## config.mk

```make
export PLATFORM = ihp-sg13g2
export DESIGN_NAME = io_button_flat
export DESIGN_NICKNAME = d
export VERILOG_FILES = /design/src/rtl/io_button_if.sv /design/src/rtl/io_button.sv /design/src/flat_wrapper.sv
export SDC_FILE = /design/constraint.sdc
export NUM_CORES = 1
export LEC_CHECK = 0
export BUFFER_PORTS_ARGS = -buffer_cell sg13g2_buf_2
export CELL_PAD_IN_SITES_DETAIL_PLACEMENT = 1
export CELL_PAD_IN_SITES_GLOBAL_PLACEMENT = 2
export CORE_ASPECT_RATIO = 1.25
export CORE_MARGIN = 24
export CORE_UTILIZATION = 32
export DETAILED_ROUTE_END_ITERATION = 7
export PLACE_DENSITY_LB_ADDON = 0.1
export SLEW_MARGIN = 20
export SYNTH_ARGS = -nofsm -noshare
export SYNTH_HDL_FRONTEND = slang
export SYNTH_SLANG_ARGS = --single-unit
```

## constraint.sdc

```tcl
create_clock -name clk -period 1 [get_ports clk]
set_input_delay 0 -clock clk [delete_from_list [all_inputs] [get_ports clk]]
set_output_delay 0 -clock clk [all_outputs]
set_load 0.05 [all_outputs]
```

## src/rtl/io_button_if.sv

```systemverilog
// IO bus bundle for the dma_io daisy chain: write port, read request and chained read data.
interface io_button_if;
  logic        dma_io_we;
  logic [15:2] dma_io_wadr;
  logic [31:0] dma_io_wdata;
  logic [15:2] dma_io_radr;
  logic        dma_io_radr_en;
  logic [31:0] dma_io_rdata_in;
  logic [31:0] dma_io_rdata;

  modport master (
    output dma_io_we, dma_io_wadr, dma_io_wdata, dma_io_radr, dma_io_radr_en, dma_io_rdata_in,
    input  dma_io_rdata
  );

  modport slave (
    input  dma_io_we, dma_io_wadr, dma_io_wdata, dma_io_radr, dma_io_radr_en, dma_io_rdata_in,
    output dma_io_rdata
  );
endinterface

```

## src/rtl/io_button.sv

```systemverilog
// Debounced push-button peripheral with sticky press capture and level interrupt.
// Define BTN_RELEASE_CAPTURE_EN to add a release-capture register at word address 14'h3F84.
module io_button #(
  parameter int unsigned NBTN           = 4,
  parameter logic [15:0] DB_CYCLES      = 16'd50000,
  parameter bit          BTN_ACTIVE_LOW = 1'b1,
  parameter logic [13:0] ADR_STAT       = 14'h3F81,
  parameter logic [13:0] ADR_EDGE       = 14'h3F82,
  parameter logic [13:0] ADR_IEN        = 14'h3F83
) (
  input  logic            clk,
  input  logic            rst_n,
  io_button_if.slave      bus,
  input  logic [NBTN-1:0] btn_in,
  output logic            btn_irq
);

  logic [NBTN-1:0] btn_raw, sync1_q, sync_q, stable_q, stable_d, rise;
  logic [15:0]     cnt_q [NBTN];
  logic [15:0]     cnt_d [NBTN];
  logic [NBTN-1:0] capture_q, capture_d, edge_clr, ien_q, irq_src;
  logic            irq_q, hit_q, rd_hit;
  logic [31:0]     rdata_q, rd_sel;
  logic            wr_edge, wr_ien;
  logic            unused_wdata;

  assign unused_wdata = ^bus.dma_io_wdata[31:NBTN];

  // Normalise so that 1 always means pressed; reset value 0 then reads as released.
  assign btn_raw = BTN_ACTIVE_LOW ? ~btn_in : btn_in;

  always_comb begin
    stable_d = stable_q;
    for (int i = 0; i < NBTN; i++) begin
      cnt_d[i] = '0;
      if (sync_q[i] != stable_q[i]) begin
        if (cnt_q[i] == DB_CYCLES - 16'd1) begin
          stable_d[i] = sync_q[i];
        end else begin
          cnt_d[i] = cnt_q[i] + 16'd1;
        end
      end
    end
  end

  assign rise     = stable_d & ~stable_q;
  assign wr_edge  = bus.dma_io_we && (bus.dma_io_wadr == ADR_EDGE);
  assign wr_ien   = bus.dma_io_we && (bus.dma_io_wadr == ADR_IEN);
  assign edge_clr = wr_edge ? bus.dma_io_wdata[NBTN-1:0] : '0;
  // A new edge in the same cycle as a W1C clear keeps the bit set.
  assign capture_d = (capture_q & ~edge_clr) | rise;

`ifdef BTN_RELEASE_CAPTURE_EN
  localparam logic [13:0] ADR_REL = 14'h3F84;

  logic [NBTN-1:0] rcapture_q, rcapture_d, rel_clr, fall;
  logic            wr_rel;

  assign fall       = ~stable_d & stable_q;
  assign wr_rel     = bus.dma_io_we && (bus.dma_io_wadr == ADR_REL);
  assign rel_clr    = wr_rel ? bus.dma_io_wdata[NBTN-1:0] : '0;
  assign rcapture_d = (rcapture_q & ~rel_clr) | fall;
  assign irq_src    = (capture_q | rcapture_q) & ien_q;

  always_ff @(posedge clk or negedge rst_n) begin
    if (!rst_n) begin
      rcapture_q <= '0;
    end else begin
      rcapture_q <= rcapture_d;
    end
  end
`else
  assign irq_src = capture_q & ien_q;
`endif

  always_comb begin
    rd_sel = '0;
    rd_hit = 1'b0;
    if (bus.dma_io_radr_en) begin
      case (bus.dma_io_radr)
        ADR_STAT: begin
          rd_hit            = 1'b1;
          rd_sel[NBTN-1:0]  = stable_q;
        end
        ADR_EDGE: begin
          rd_hit            = 1'b1;
          rd_sel[NBTN-1:0]  = capture_q;
        end
        ADR_IEN: begin
          rd_hit            = 1'b1;
          rd_sel[NBTN-1:0]  = ien_q;
        end
`ifdef BTN_RELEASE_CAPTURE_EN
        ADR_REL: begin
          rd_hit            = 1'b1;
          rd_sel[NBTN-1:0]  = rcapture_q;
        end
`endif
        default: ;
      endcase
    end
  end

  always_ff @(posedge clk or negedge rst_n) begin
    if (!rst_n) begin
      sync1_q   <= '0;
      sync_q    <= '0;
      stable_q  <= '0;
      for (int i = 0; i < NBTN; i++) cnt_q[i] <= '0;
      capture_q <= '0;
      ien_q     <= '0;
      irq_q     <= 1'b0;
      hit_q     <= 1'b0;
      rdata_q   <= '0;
    end else begin
      sync1_q   <= btn_raw;
      sync_q    <= sync1_q;
      stable_q  <= stable_d;
      for (int i = 0; i < NBTN; i++) cnt_q[i] <= cnt_d[i];
      capture_q <= capture_d;
      if (wr_ien) ien_q <= bus.dma_io_wdata[NBTN-1:0];
      irq_q     <= |irq_src;
      hit_q     <= rd_hit;
      if (rd_hit) rdata_q <= rd_sel;
    end
  end

  assign bus.dma_io_rdata = hit_q ? rdata_q : bus.dma_io_rdata_in;
  assign btn_irq          = irq_q;

endmodule
```

## src/flat_wrapper.sv

```systemverilog
// flat-port wrapper written by rule: the top's interface ports become plain ports
module io_button_flat 
#(
  parameter int unsigned NBTN           = 4,
  parameter logic [15:0] DB_CYCLES      = 16'd50000,
  parameter bit          BTN_ACTIVE_LOW = 1'b1,
  parameter logic [13:0] ADR_STAT       = 14'h3F81,
  parameter logic [13:0] ADR_EDGE       = 14'h3F82,
  parameter logic [13:0] ADR_IEN        = 14'h3F83
)
  (clk, rst_n, btn_in, btn_irq, bus_dma_io_we, bus_dma_io_wadr, bus_dma_io_wdata, bus_dma_io_radr, bus_dma_io_radr_en, bus_dma_io_rdata_in, bus_dma_io_rdata);
  io_button_if bus_i ();
  input  logic clk;
  input  logic rst_n;
  input  logic [NBTN-1:0] btn_in;
  output logic btn_irq;
  input wire logic [$bits(bus_i.dma_io_we)-1:0] bus_dma_io_we;
  input wire logic [$bits(bus_i.dma_io_wadr)-1:0] bus_dma_io_wadr;
  input wire logic [$bits(bus_i.dma_io_wdata)-1:0] bus_dma_io_wdata;
  input wire logic [$bits(bus_i.dma_io_radr)-1:0] bus_dma_io_radr;
  input wire logic [$bits(bus_i.dma_io_radr_en)-1:0] bus_dma_io_radr_en;
  input wire logic [$bits(bus_i.dma_io_rdata_in)-1:0] bus_dma_io_rdata_in;
  output wire logic [$bits(bus_i.dma_io_rdata)-1:0] bus_dma_io_rdata;
  assign bus_i.dma_io_we = bus_dma_io_we;
  assign bus_i.dma_io_wadr = bus_dma_io_wadr;
  assign bus_i.dma_io_wdata = bus_dma_io_wdata;
  assign bus_i.dma_io_radr = bus_dma_io_radr;
  assign bus_i.dma_io_radr_en = bus_dma_io_radr_en;
  assign bus_i.dma_io_rdata_in = bus_dma_io_rdata_in;
  assign bus_dma_io_rdata = bus_i.dma_io_rdata;
  io_button #(.NBTN(NBTN), .DB_CYCLES(DB_CYCLES), .BTN_ACTIVE_LOW(BTN_ACTIVE_LOW), .ADR_STAT(ADR_STAT), .ADR_EDGE(ADR_EDGE), .ADR_IEN(ADR_IEN)) u_core (.clk(clk), .rst_n(rst_n), .bus(bus_i), .btn_in(btn_in), .btn_irq(btn_irq));
endmodule
```

# [Word-level counts from Yosys, hierarchy flattened]
# Index checks and enable logic that the tools add are counted.
[classes] add_sub_neg=4 eq_ne=13 muxes=22 n_bitwise=7 n_reduce_logical=4
[op_table] cell="2-to-1 mux 16 bit" n=8
[op_table] cell="equality test 14 bit, second input constant" n=5
[op_table] cell="adder 16 x 1 -> 16 bit, second input constant" n=4
[op_table] cell="equality test 16 bit, second input constant" n=4
[op_table] cell="2-to-1 mux 32 bit" n=1
[op_table] cell="bitwise AND 4 bit" n=3
[op_table] cell="NOT 4 bit" n=3
[op_table] cell="one-hot mux 4 bit (3 select lines)" n=1
[op_table] cell="2-to-1 mux 1 bit" n=10
[op_table] cell="2-to-1 mux 4 bit" n=2
[op_table] cell="inequality test 1 bit" n=4
[op_table] cell="bitwise OR 4 bit" n=1
[op_table] cell="OR reduction 4 bit" n=1
[op_table] cell="OR reduction 3 bit" n=1
[op_table] cell="logical AND 1 bit" n=2
[word_totals] regBits=90 out_inout_bits=33

# [Depth between registers and ports, before layout]
# Gate-level depths: netlist of run 1.
[logic_depth] depth_word=6 mapped_depth=7 depth_no_buf=4

# [Worst setup path after synthesis of run 1]
# Ideal clock, no wire load.
[synth_path] path_kind="register to register" start="reg u_core.cnt_q[0] in the netlist's numbering" end="reg u_core.cnt_q[14] in the netlist's numbering" t_arrival_ps=906 path_slack_ps=-26 path_stages_with_launch=8 path_buffers=3 period_less_slack_ps=1026 cell_sequence="dfrbpq_1 -> buf_8 -> nand4_1 -> buf_4 -> or4_1 -> o21ai_1 -> buf_4 -> nor2_2"
[synth_rtl] item="start: declaration" line="io_button.sv:19" source="logic [15:0] cnt_q [NBTN];"

# [Worst setup path in the final report of run 1]
[layout_path] start="reg u_core.cnt_q[18] in the netlist's numbering" end="reg u_core.stable_q[2]"
[layout_via] elab_chain_len=3
[layout_rtl] item="equality test 16 bit" line="io_button.sv:37" source="if (cnt_q[i] == DB_CYCLES - 16'd1) begin"
[layout_rtl] item="2-to-1 mux 1 bit" line="io_button.sv:37"
[layout_rtl] item="2-to-1 mux 1 bit" line="io_button.sv:36" source="if (sync_q[i] != stable_q[i]) begin"
[layout_rtl] item="end signal: assignment" line="io_button.sv:118" source="stable_q <= stable_d;"
[layout_rtl] item="end: declaration" line="io_button.sv:18" source="logic [NBTN-1:0] btn_raw, sync1_q, sync_q, stable_q, stable_d, rise;"
# No other way between the ends.
# A chain may end at the register's enable or synchronous reset.

==> qor.csv, run 1 <==
metric;value;unit
Min Hold Slack;0.0209;ns
core region area;25800;um2
Post-synth top cells;dfrbpq_1 (90), nor2_1 (62), xnor2_1 (44);
die width;194;um
pin count of the biggest net entering global routing;17;
max-fanout violation count;1;
crit-path max FO;3;
first-pass GRT wire length;29700;um
post-route setup TNS;-0.0714;ns
Initial Util;32.9;%
clock skew;0.00891;ns
final setup violation count;5;
total CTS buffers;17;
Final Non-Filler Cells;699;
post-synthesis register bit count;90;
Power Density;783;nW/um2
Area Overhead vs Synth;36.1;%
Longest Clk Path Bufs;2;
Synth Flop Type;dfrbpq_1;
DR iter-0 viols;161;
RR Startpoint;u_core.cnt_q[18]$_DFF_PN0_;
area fraction of the dominant cell type after synthesis;51.9;%
fraction of layout cells with a size suffix above 1;32.3;%
maximum VDD drop;10700;uV
clk slew on worst S/H paths;0.03;ns
Well-Tap Cells;0;
worst slew pin tran;0.249;ns
top-count cell post-synth;dfrbpq_1;
ANT nets after route;0;
crit path launch type;flop;
area leader, netlist;dfrbpq_1;
Leak;0.907;uW
FF-to-FF path depth;6;
FMAX;969;MHz
Unique masters post-synth;31;
WL/cell;28.6;um
WS Path Type;reg2reg;
Cell Rows;47;
initial antenna violation count;0;
Final WS setup;-0.0320;ns
RSZ-0062 raised after global routing;true;
clock latency on the worst-skew pair;0.30;ns
Hold WC Path Type;in2async;
nets;795;
number of global-route vias before repair;4208;
syn nets;585;
IO Count;133;
post-DP HPWL;15900;um
sequential fraction of the synthesis area;51.9;%
Via Count;3970;
Max stage delay on crit path;0.18;ns
Netlist Area Pre-Place;8490;um2
status;finished with violations;
Final GP Congestion;0.642;
layout filler cell count;1749;
gr usage total;6.00;%
crit path capture type;flop;
CP cell instances;nand4_1 -> buf_2 -> nor4_2 -> buf_1 -> nand2_2 -> mux2_1;
violated checks;max-fanout violations, negative setup slack;
CTS tree;done;
DRC;0;
Yosys warning count;1;
Die Area;44600;um2
CTS H-tree depth;4;
Post-Route WL;20000;um
Arr. time, crit path;1.21;ns
relative slew slack;90.1;%
fin. max-slew vios;0;
Fin. Hold Viols;0;
Max-Cap Viols;0;
Tmin final;1.03;ns
Die Y;230;um
Root Buffer Master;buf_8;
Final Cycle Share;103;%
Vias per Instance;5.68;
grt ovf;0;
Critical Path RT;1.18;ns
Max stage delay cell, worst path;dfrbpq_1;
Synth area leaders;dfrbpq_1 (52%), xnor2_1 (7.5%), nor2_1 (5.3%);
reg-to-reg critical path endpoint;u_core.stable_q[2]$_DFF_PN0_;
number of diodes;0;
cell count after synthesis;485;
Pre-antenna DRT Iters;4;
R2R setup slack;-0.03;ns
Placed Instances;647;
# port buffers;104;
CTS sink cnt;90;
Avg Cell Area, Syn;17.5;um2
[power by group]
group | total (uW) | internal, uW | switching [uW]
logic | 586 | 266 | 320
clock network | 3540 | 2410 | 1130
registers | 4920 | 4900 | 19.0
total | 9050 | 7580 | 1470
[flip-flops by register name, summed over array words and instances (netlist names)]
name              flops
u_core.btn_irq        1
u_core.capture_q      4
u_core.cnt_q         64
u_core.hit_q          1
u_core.ien_q          4
u_core.rdata_q        4
u_core.stable_q       4
u_core.sync1_q        4
u_core.sync_q         4
[cell type report]
type | count | area (um2) | area share [%]
multi-input cells | 337 | 3900 | 33.8
inverters | 22 | 120 | 1.04
clock inverters | 6 | 32.7 | 0.283
flip-flops and latches | 90 | 4430 | 38.4
repair buffers | 227 | 2320 | 20.1
clock buffers | 17 | 749 | 6.48
[placed cells by master (no fill, tap or decap), types with 4 or more instances in the layout]
master	Yosys	routed
a22oi_1	6	6
and4_1	4	4
buf_1	13	79
buf_16	0	17
buf_2	18	106
buf_4	4	17
buf_8	1	15
dfrbpq_1	90	77
dfrbpq_2	0	13
dlygate4sd3_1	0	10
inv_1	22	28
mux2_1	20	20
nand2_1	21	18
nand2b_1	8	8
nand3_1	15	15
nand4_1	27	27
nor2_1	62	49
nor2_2	5	18
nor2b_1	34	23
nor2b_2	0	11
nor3_1	13	6
nor3_2	1	8
nor4_2	3	14
o21ai_1	16	16
or2_1	11	10
or3_1	5	5
xnor2_1	44	44
xor2_1	16	16
[kinds of logic (layout without fill, tap and decap cells)]
family          count (synthesis)  after routing  share of synthesized area, %
simple gates                  230            230                          25.0
flops                          90             90                          51.9
xor+xnor                       60             60                          10.3
buf+inv                        58            272                          5.41
compound gates                 27             27                          3.12
mux                            20             20                          4.27
[worst max-delay path: cells and delay by family (launching register included)]
| kind | cells | cell delay (ns) |
|---|---|---|
| buf+inv | 2 | 0.25 |
| mux | 1 | 0.14 |
| flops | 1 | 0.18 |
| simple gates | 3 | 0.34 |
[timing repair]
action | 4_1_cts | 5_1_grt
setup buffers | 4 | 16
pin swaps | 12 | 42
endpoints found under the setup margin | 43 | 68
hold endpoints to repair | 12 | 0
hold buffers | 10 | 0
resized for setup | 45 | 64
[routing by layer]
| metal | global-route usage [%] | wire length, um |
|---|---|---|
| Metal4 | 0.0604 | 174 |
| Metal5 | 0 | 0 |
| Metal3 | 8.49 | 7920 |
| Metal2 | 16.3 | 11900 |
[metrics by stage]
| step | instance area, um2 | utilization, % | setup WS [ns] | power [uW] |
|---|---|---|---|---|
| final | 11600 | 44.7 | -0.0320 | 9050 |
| after global routing | 11600 | 44.7 | -0.102 | 9330 |
| after CTS | 11100 | 43.0 | -0.0266 | 9100 |
| after detailed placement | 9870 | 38.2 | -0.0652 | 5470 |
| after global placement | 9870 | 38.2 | -0.0404 | 5460 |
| after floorplan | 8490 | - | 0.0111 | 5210 |
[worst max-delay path by stage]
| stage | from | endpoint | slack [ns] | depth (start not counted) |
|---|---|---|---|---|
| after floorplan | u_core.cnt_q[0]$_DFF_PN0_ | u_core.cnt_q[14]$_DFF_PN0_ | 0.01 | 7 |
| after global placement | u_core.cnt_q[58]$_DFF_PN0_ | u_core.stable_q[0]$_DFF_PN0_ | -0.04 | 5 |
| after detailed placement | u_core.cnt_q[19]$_DFF_PN0_ | u_core.cnt_q[24]$_DFF_PN0_ | -0.07 | 5 |
| after CTS | u_core.cnt_q[18]$_DFF_PN0_ | u_core.cnt_q[22]$_DFF_PN0_ | -0.03 | 5 |
| after global routing | u_core.cnt_q[4]$_DFF_PN0_ | u_core.cnt_q[14]$_DFF_PN0_ | -0.10 | 5 |
| final | u_core.cnt_q[18]$_DFF_PN0_ | u_core.stable_q[2]$_DFF_PN0_ | -0.03 | 6 |
Note: power is estimated with default switching activity, not from simulation.
==> inputs of run 2 (changes only) <==
--- a/config.mk
+++ b/config.mk
@@ -9,7 +9,6 @@
 export CELL_PAD_IN_SITES_DETAIL_PLACEMENT = 1
 export CELL_PAD_IN_SITES_GLOBAL_PLACEMENT = 2
 export CORE_ASPECT_RATIO = 1.25
-export CORE_MARGIN = 24
 export CORE_UTILIZATION = 32
 export DETAILED_ROUTE_END_ITERATION = 7
 export PLACE_DENSITY_LB_ADDON = 0.1
==> run 2 against run 1 <==
Net effect:
- the run ends with max-fanout violations unresolved
- die area fell by 12%
- non-clock buffer count rose by 12
- sequential share of layout area rose by 0.098 points
- core utilization fell by 0.17 points
- worst setup slack improved by 0.054 ns
- hold slack improved by 0.0095 ns
- critical path depth did not move
- flip-flop and latch count did not move
- fmax rose by 5.6%
- critical endpoint is now u_core.cnt_q[15]$_DFF_PN0_
- largest cell class unchanged
- largest power group unchanged
==> qor.csv, run 2 (synthesis results as in run 1) <==
metric;value;unit;change
Vias per Instance;5.65;;-0.57%
RSZ-0062 raised after global routing;true;;
DRC;0;;unchanged
gr usage total;6.78;%;+0.78 points
Well-Tap Cells;0;;unchanged
max reg flops;64;;unchanged
Pre-antenna DRT Iters;6;;+2
most frequent cells in the layout;buf_2 (105), buf_1 (82), dfrbpq_1 (80), nor2_1 (62), xnor2_1 (44);;
Hold WC Path Type;in2reg;;
clk slew on worst S/H paths;0.03;ns;about the same
Via Count;4015;;+1.1%
final setup violation count;0;;-5
fin area;11500;um2;-0.38%
Initial Util;32.9;%;unchanged
post-route setup TNS;0;ns;+0.0714 ns
fin. max-slew vios;0;;unchanged
grt ovf;0;;unchanged
total CTS buffers;17;;unchanged
initial antenna violation count;0;;unchanged
Tmin final;0.978;ns;-0.0544 ns
commonest non-fill, non-tap cell in the layout;buf_2;;
Power Density;784;nW/um2;+0.13%
Max-Cap Viols;0;;unchanged
crit-path max FO;6;;+3
relative slew slack;89.6;%;-0.48 points
fraction of layout cells with a size suffix above 1;26.7;%;-5.6 points
CTS tree;done;;
number of diodes;0;;unchanged
FMAX;1020;MHz;+5.6%
CTS sink cnt;90;;unchanged
Die Area;39200;um2;-12%
WL/cell;27.5;um;-3.8%
nets;807;;+1.5%
pin count of the biggest net entering global routing;17;;unchanged
# port buffers;104;;unchanged
number of global-route vias before repair;4269;;+1.4%
die width;181;um;-6.7%
Root Buffer Master;buf_8;;
maximum VDD drop;7240;uV;-33%
Hold Crit Depth;5;;
WS Path Type;reg2reg;;
core region area;25800;um2;unchanged
Cell Rows;47;;unchanged
Critical Path RT;1.18;ns;about the same
violated checks;max-fanout violations;;
first-pass GRT wire length;30200;um;+1.5%
Die Y;217;um;-5.6%
IO Count;133;;unchanged
worst slew pin tran;0.261;ns;+0.0119 ns
Area Overhead vs Synth;35.6;%;
status;finished with violations;;
crit path launch type;flop;;
clock latency on the worst-skew pair;0.30;ns;about the same
clock skew;0.00435;ns;-0.00456 ns
Final Cycle Share;97.8;%;-5.4 points
Arr. time, crit path;1.15;ns;-0.06 ns
FF-to-FF path depth;6;;unchanged
post-DP HPWL;15500;um;-2.4%
Longest Clk Path Bufs;2;;unchanged
Fin. Hold Viols;0;;unchanged
DR iter-0 viols;137;;-15%
crit path capture type;flop;;
ANT nets after route;0;;unchanged
Post-Route WL;19600;um;-2.1%
placed cell area;9940;um2;+0.68%
CTS H-tree depth;4;;unchanged
Leak;0.905;uW;-0.19%
largest reg by FF count;u_core.cnt_q;;
Final GP Congestion;0.703;;+9.5%
max-fanout violation count;1;;unchanged
## run 2: changes by cell type in the layout (fill, tap and decap cells not counted), sizes merged
cell	change
dlygate4sd3	+12
## run 2: cell type report
class	instances	area, um2
clock buffers	17	749
fillers	1763	14300
multi-input cells	337	3760
repair buffers	239	2420
flip-flops and latches	90	4430
clock inverters	6	32.7
inverters	22	120
## run 2: final timing paths
path                                              from                             to  slack, ns
setup / recovery             u_core.cnt_q[1]$_DFF_PN0_     u_core.cnt_q[15]$_DFF_PN0_       0.02
hold / removal                      bus_dma_io_wadr[2]  u_core.capture_q[3]$_DFF_PN0_       0.03
setup reg to reg             u_core.cnt_q[1]$_DFF_PN0_     u_core.cnt_q[15]$_DFF_PN0_       0.02
hold reg to reg            u_core.sync1_q[3]$_DFF_PN0_     u_core.sync_q[3]$_DFF_PN0_       0.19
max in group asynchronous                        rst_n     u_core.cnt_q[63]$_DFF_PN0_       0.28
min in group asynchronous                        rst_n      u_core.cnt_q[3]$_DFF_PN0_       0.29
## run 2: what timing repair did
| action | in CTS | in global routing |
|---|---|---|
| gates resized for setup | 13 | 47 |
| hold buffers | 22 | 0 |
| setup endpoints to repair | 18 | 61 |
| endpoints found under the hold margin | 13 | 0 |
| pin swaps | 1 | 29 |
| setup buffers | 1 | 11 |
## run 2: report_power, final
| group | switching (uW) | internal (uW) |
|---|---|---|
| Sequential | 19.2 | 4900 |
| Combinational | 321 | 273 |
| Clock | 1100 | 2410 |
## run 2: routing by layer
layer   vias to the layer above  GRT usage [%]  wire length, um
Metal5                        -              0                0
Metal2                     1841           19.2            11800
Metal3                       28           9.03             7450
Metal4                        0          0.113              307
Metal1                     2146              -                -
## run 2: critical path: stages (launching register included)
cell and delay [ns]:
dfrbpq_1 0.18, nand4_1 0.14, buf_4 0.12, or2_2 0.16
buf_1 0.08, o21ai_1 0.10, a21oi_2 0.07
## run 2: per-stage QoR
| stage | std cells | hold WS (ns) | total power, uW | util (%) | setup slack, ns |
|---|---|---|---|---|---|
| 6_report | 711 | 0.0304 | 9030 | 44.6 | 0.0224 |
| 2_1_floorplan | 485 | 0.0508 | 5210 | - | 0.0111 |
| 4_1_cts | 700 | 0.0229 | 9090 | 43.2 | -0.0119 |
| 5_1_grt | 711 | 0.0303 | 9300 | 44.6 | -0.0605 |
| 3_3_place_gp | 654 | 0.114 | 5470 | 38.5 | 0.0148 |
| 3_5_place_dp | 654 | 0.113 | 5480 | 38.5 | -0.0378 |
==> inputs of run 3 (changes only) <==
--- a/config.mk
+++ b/config.mk
@@ -5,11 +5,12 @@
 export SDC_FILE = /design/constraint.sdc
 export NUM_CORES = 1
 export LEC_CHECK = 0
+export ABC_AREA = 1
 export BUFFER_PORTS_ARGS = -buffer_cell sg13g2_buf_2
 export CELL_PAD_IN_SITES_DETAIL_PLACEMENT = 1
 export CELL_PAD_IN_SITES_GLOBAL_PLACEMENT = 2
 export CORE_ASPECT_RATIO = 1.25
-export CORE_UTILIZATION = 32
+export CORE_UTILIZATION = 30
 export DETAILED_ROUTE_END_ITERATION = 7
 export PLACE_DENSITY_LB_ADDON = 0.1
 export SLEW_MARGIN = 20
==> run 3 against run 2 <==
Net effect:
- the run ends with max-fanout violations, negative setup slack unresolved
- clock skew grew 0.00064 ns
- worst setup slack lost 0.36 ns
- core utilization grew 0.43 points
- design area shrank 0.69%
- non-clock buffer count grew 32
- combinational power shrank 13%
- flip-flop and latch count is the same
- synthesized area shrank 8.8%
- synthesized cell count grew 0.21%
- register-to-register slack lost 0.36 ns
- via count shrank 0.92%
- die area shrank 2.3%
- highest routed layer unchanged
==> qor.csv, run 3 <==
metric;value;unit;change
Pre-antenna DRT Iters;4;;-2
Final GP Congestion;0.453;;-36%
CP cell instances;nand2_2 -> nor2b_2 -> nand2_2 -> nor2b_2 -> nand2_2 -> nor2_2 -> nand2_2 -> nor2_2 -> nand3_1 -> nor3_2 -> buf_2 -> o21ai_1 -> a21oi_1;;
DR iter-0 viols;135;;-1.5%
Fin. Hold Viols;0;;unchanged
Post-synth top cells;dfrbpq_1 (90), nor2_1 (87), inv_1 (67);;
Avg Cell Area, Syn;15.9;um2;-9.0%
crit-path most repeated cell;nand2_2;;
die width;179;um;-1.1%
Final Non-Filler Cells;779;;+9.6%
Leak;0.878;uW;-3.0%
Root Buffer Master;buf_8;;
max reg flops;64;;unchanged
initial antenna violation count;0;;unchanged
Critical Path RT;1.17;ns;about the same
most frequent cells in the layout;buf_2 (134), buf_1 (116), dfrbpq_1 (79), nor2_1 (70), inv_1 (51);;
total power;9030;uW;about the same
# port buffers;104;;unchanged
Placed Instances;710;;+8.6%
Power Density;790;nW/um2;+0.70%
Netlist Area Pre-Place;7740;um2;-8.8%
CTS tree;done;;
commonest non-fill, non-tap cell in the layout;buf_2;;
area share of and/or/nand/nor cells after synthesis;32.2;%;+7.1 points
relative slew slack;90.4;%;+0.83 points
crit path capture type;flop;;
main combinational cell family by area after synthesis;simple AND/OR/NAND/NOR gates;;
WL/cell;22.9;um;-17%
Tmin final;1.34;ns;+0.363 ns
gr usage total;6.23;%;-0.55 points
post-DP HPWL;13500;um;-13%
sequential fraction of the synthesis area;56.9;%;+5.0 points
number of global-route vias before repair;4424;;+3.6%
clock latency on the worst-skew pair;0.29;ns;about the same
clock skew;0.00499;ns;+0.000641 ns
maximum VDD drop;15000;uV;+110%
max-fanout violation count;1;;unchanged
fin. max-slew vios;0;;unchanged
violated checks;max-fanout violations, negative setup slack;;
status;finished with violations;;
FMAX;746;MHz;-27%
final setup violation count;40;;+40
DRC;0;;unchanged
ANT nets after route;0;;unchanged
crit path launch type;flop;;
core region area;25400;um2;-1.7%
grt ovf;0;;unchanged
area leader, netlist;dfrbpq_1;;
Die Y;215;um;-1.2%
Yosys warning count;1;;unchanged
Synth Flop Type;dfrbpq_1;;
Max stage delay on crit path;0.19;ns;about the same
Max-Cap Viols;0;;unchanged
Arr. time, crit path;1.51;ns;+0.36 ns
Initial Util;30.5;%;-2.4 points
Well-Tap Cells;0;;unchanged
cell count after synthesis;486;;+0.21%
largest reg by FF count;u_core.cnt_q;;
CTS H-tree depth;4;;unchanged
nets;868;;+7.6%
first-pass GRT wire length;27600;um;-8.6%
Unique masters post-synth;25;;-19%
post-synthesis xor/xnor area fraction;0.750;%;-9.5 points
mux contribution to synthesized area;0.469;%;-3.8 points
fraction of layout cells with a size suffix above 1;37.6;%;+11 points
pin count of the biggest net entering global routing;17;;unchanged
RSZ-0062 raised after global routing;true;;
total CTS buffers;17;;unchanged
Die Area;38300;um2;-2.3%
number of diodes;0;;unchanged
clk slew on worst S/H paths;0.03;ns;about the same
CTS sink cnt;90;;unchanged
IO Count;133;;unchanged
WS Path Type;reg2reg;;
top-count cell post-synth;dfrbpq_1;;
Min Hold Slack;0.0159;ns;-0.0145 ns
Vias per Instance;5.11;;-9.6%
worst slew pin tran;0.240;ns;-0.0208 ns
Final Cycle Share;134;%;+36 points
Final WS setup;-0.341;ns;-0.363 ns
Max stage delay cell, worst path;dfrbpq_1;;
syn nets;586;;+0.17%
area fraction of the dominant cell type after synthesis;56.9;%;+5.0 points
Area Overhead vs Synth;47.7;%;
compound-cell area share of the yosys netlist;4.22;%;+1.1 points
Hold WC Path Type;in2reg;;
Cell Rows;47;;unchanged
Longest Clk Path Bufs;2;;unchanged
Via Count;3978;;-0.92%
Post-Route WL;17800;um;-9.1%
Synth area leaders;dfrbpq_1 (57%), nor2_1 (8.2%), nor3_1 (6.4%);;
crit-path max FO;3;;-3
post-synthesis register bit count;90;;unchanged
==> run 3: changes by cell type in the layout (fill, tap and decap cells not counted), moves of 19 or more <==
cell / change
nor3_2: +25
buf_2: +29
xnor2_1: -40
nor2_2: +19
nor3_1: +22
buf_1: +34
inv_1: +23
==> run 3: cells by family after synthesis <==
family / Yosys count
buffers and inverters: 75
xor gates and xnor gates: 4
DFF: 90
muxes: 2
and+or+nand+nor: 281
AOI/OAI and AO/OA: 34
==> run 3: path summary, 6_finish.rpt <==
check / start / to / slack (ns) / cells past startpoint
max: u_core.cnt_q[1]$_DFF_PN0_ / u_core.cnt_q[14]$_DFF_PN0_ / -0.34 / 13
min: bus_dma_io_wadr[0] / u_core.ien_q[3]$_DFFE_PN0P_ / 0.02 / 4
max reg2reg: u_core.cnt_q[1]$_DFF_PN0_ / u_core.cnt_q[14]$_DFF_PN0_ / -0.34 / 13
min reg2reg: u_core.sync1_q[0]$_DFF_PN0_ / u_core.sync_q[0]$_DFF_PN0_ / 0.19 / 0
max in group asynchronous: rst_n / u_core.cnt_q[13]$_DFF_PN0_ / 0.24 / 4
min in group asynchronous: rst_n / u_core.cnt_q[52]$_DFF_PN0_ / 0.30 / 2
==> run 3: metal layers <==
metal   routed length, um  vias to the layer above  share of wire, %  GRT usage (%)
Metal5                  0                        -                 0              0
Metal4                 30                        0              0.17              0
Metal3               7330                       10                41           9.33
Metal2              10400                     1744                59           16.3
Metal1                  -                     2224                 -              -
==> run 3: report_power, final <==
part           switching (uW)  total (uW)  internal [uW]
registers                17.2        4890           4870
logic                     291         514            223
clock network            1130        3620           2490
==> run 3: worst max-delay path: cells and delay by family (launching register included) <==
family | cells | cell delay [ns]
simple gates | 10 | 0.78
flops | 1 | 0.19
compound gates | 2 | 0.13
buf+inv | 1 | 0.11
==> run 3: timing repair <==
item / 4_1_cts / 5_1_grt
pin swaps: 16 / 27
endpoints found under the hold margin: 14 / 0
setup buffers: 75 / 25
resized for setup: 52 / 91
hold buffers: 10 / 0
endpoints found under the setup margin: 51 / 62
==> run 3: stage by stage <==
step	instance area, um2	worst slack, ns	util (%)	setup TNS, ns
finish	11400	-0.341	45.0	-7.66
global route	11400	-0.459	45.0	-12.37
CTS	11100	-0.290	43.6	-8.59
detailed placement	9590	-0.293	37.7	-6.86
global placement	9590	-0.224	37.7	-5.43
floorplan	7750	-0.292	-	-3.50
==> run 3: cell type report <==
type | count | area (um2)
fill | 1786 | 14000
sequential | 90 | 4430
multi-input combinational | 321 | 3220
timing repair buffer | 271 | 2520
clock buffer | 24 | 800
inverter | 67 | 426
clock inverter | 6 | 32.7
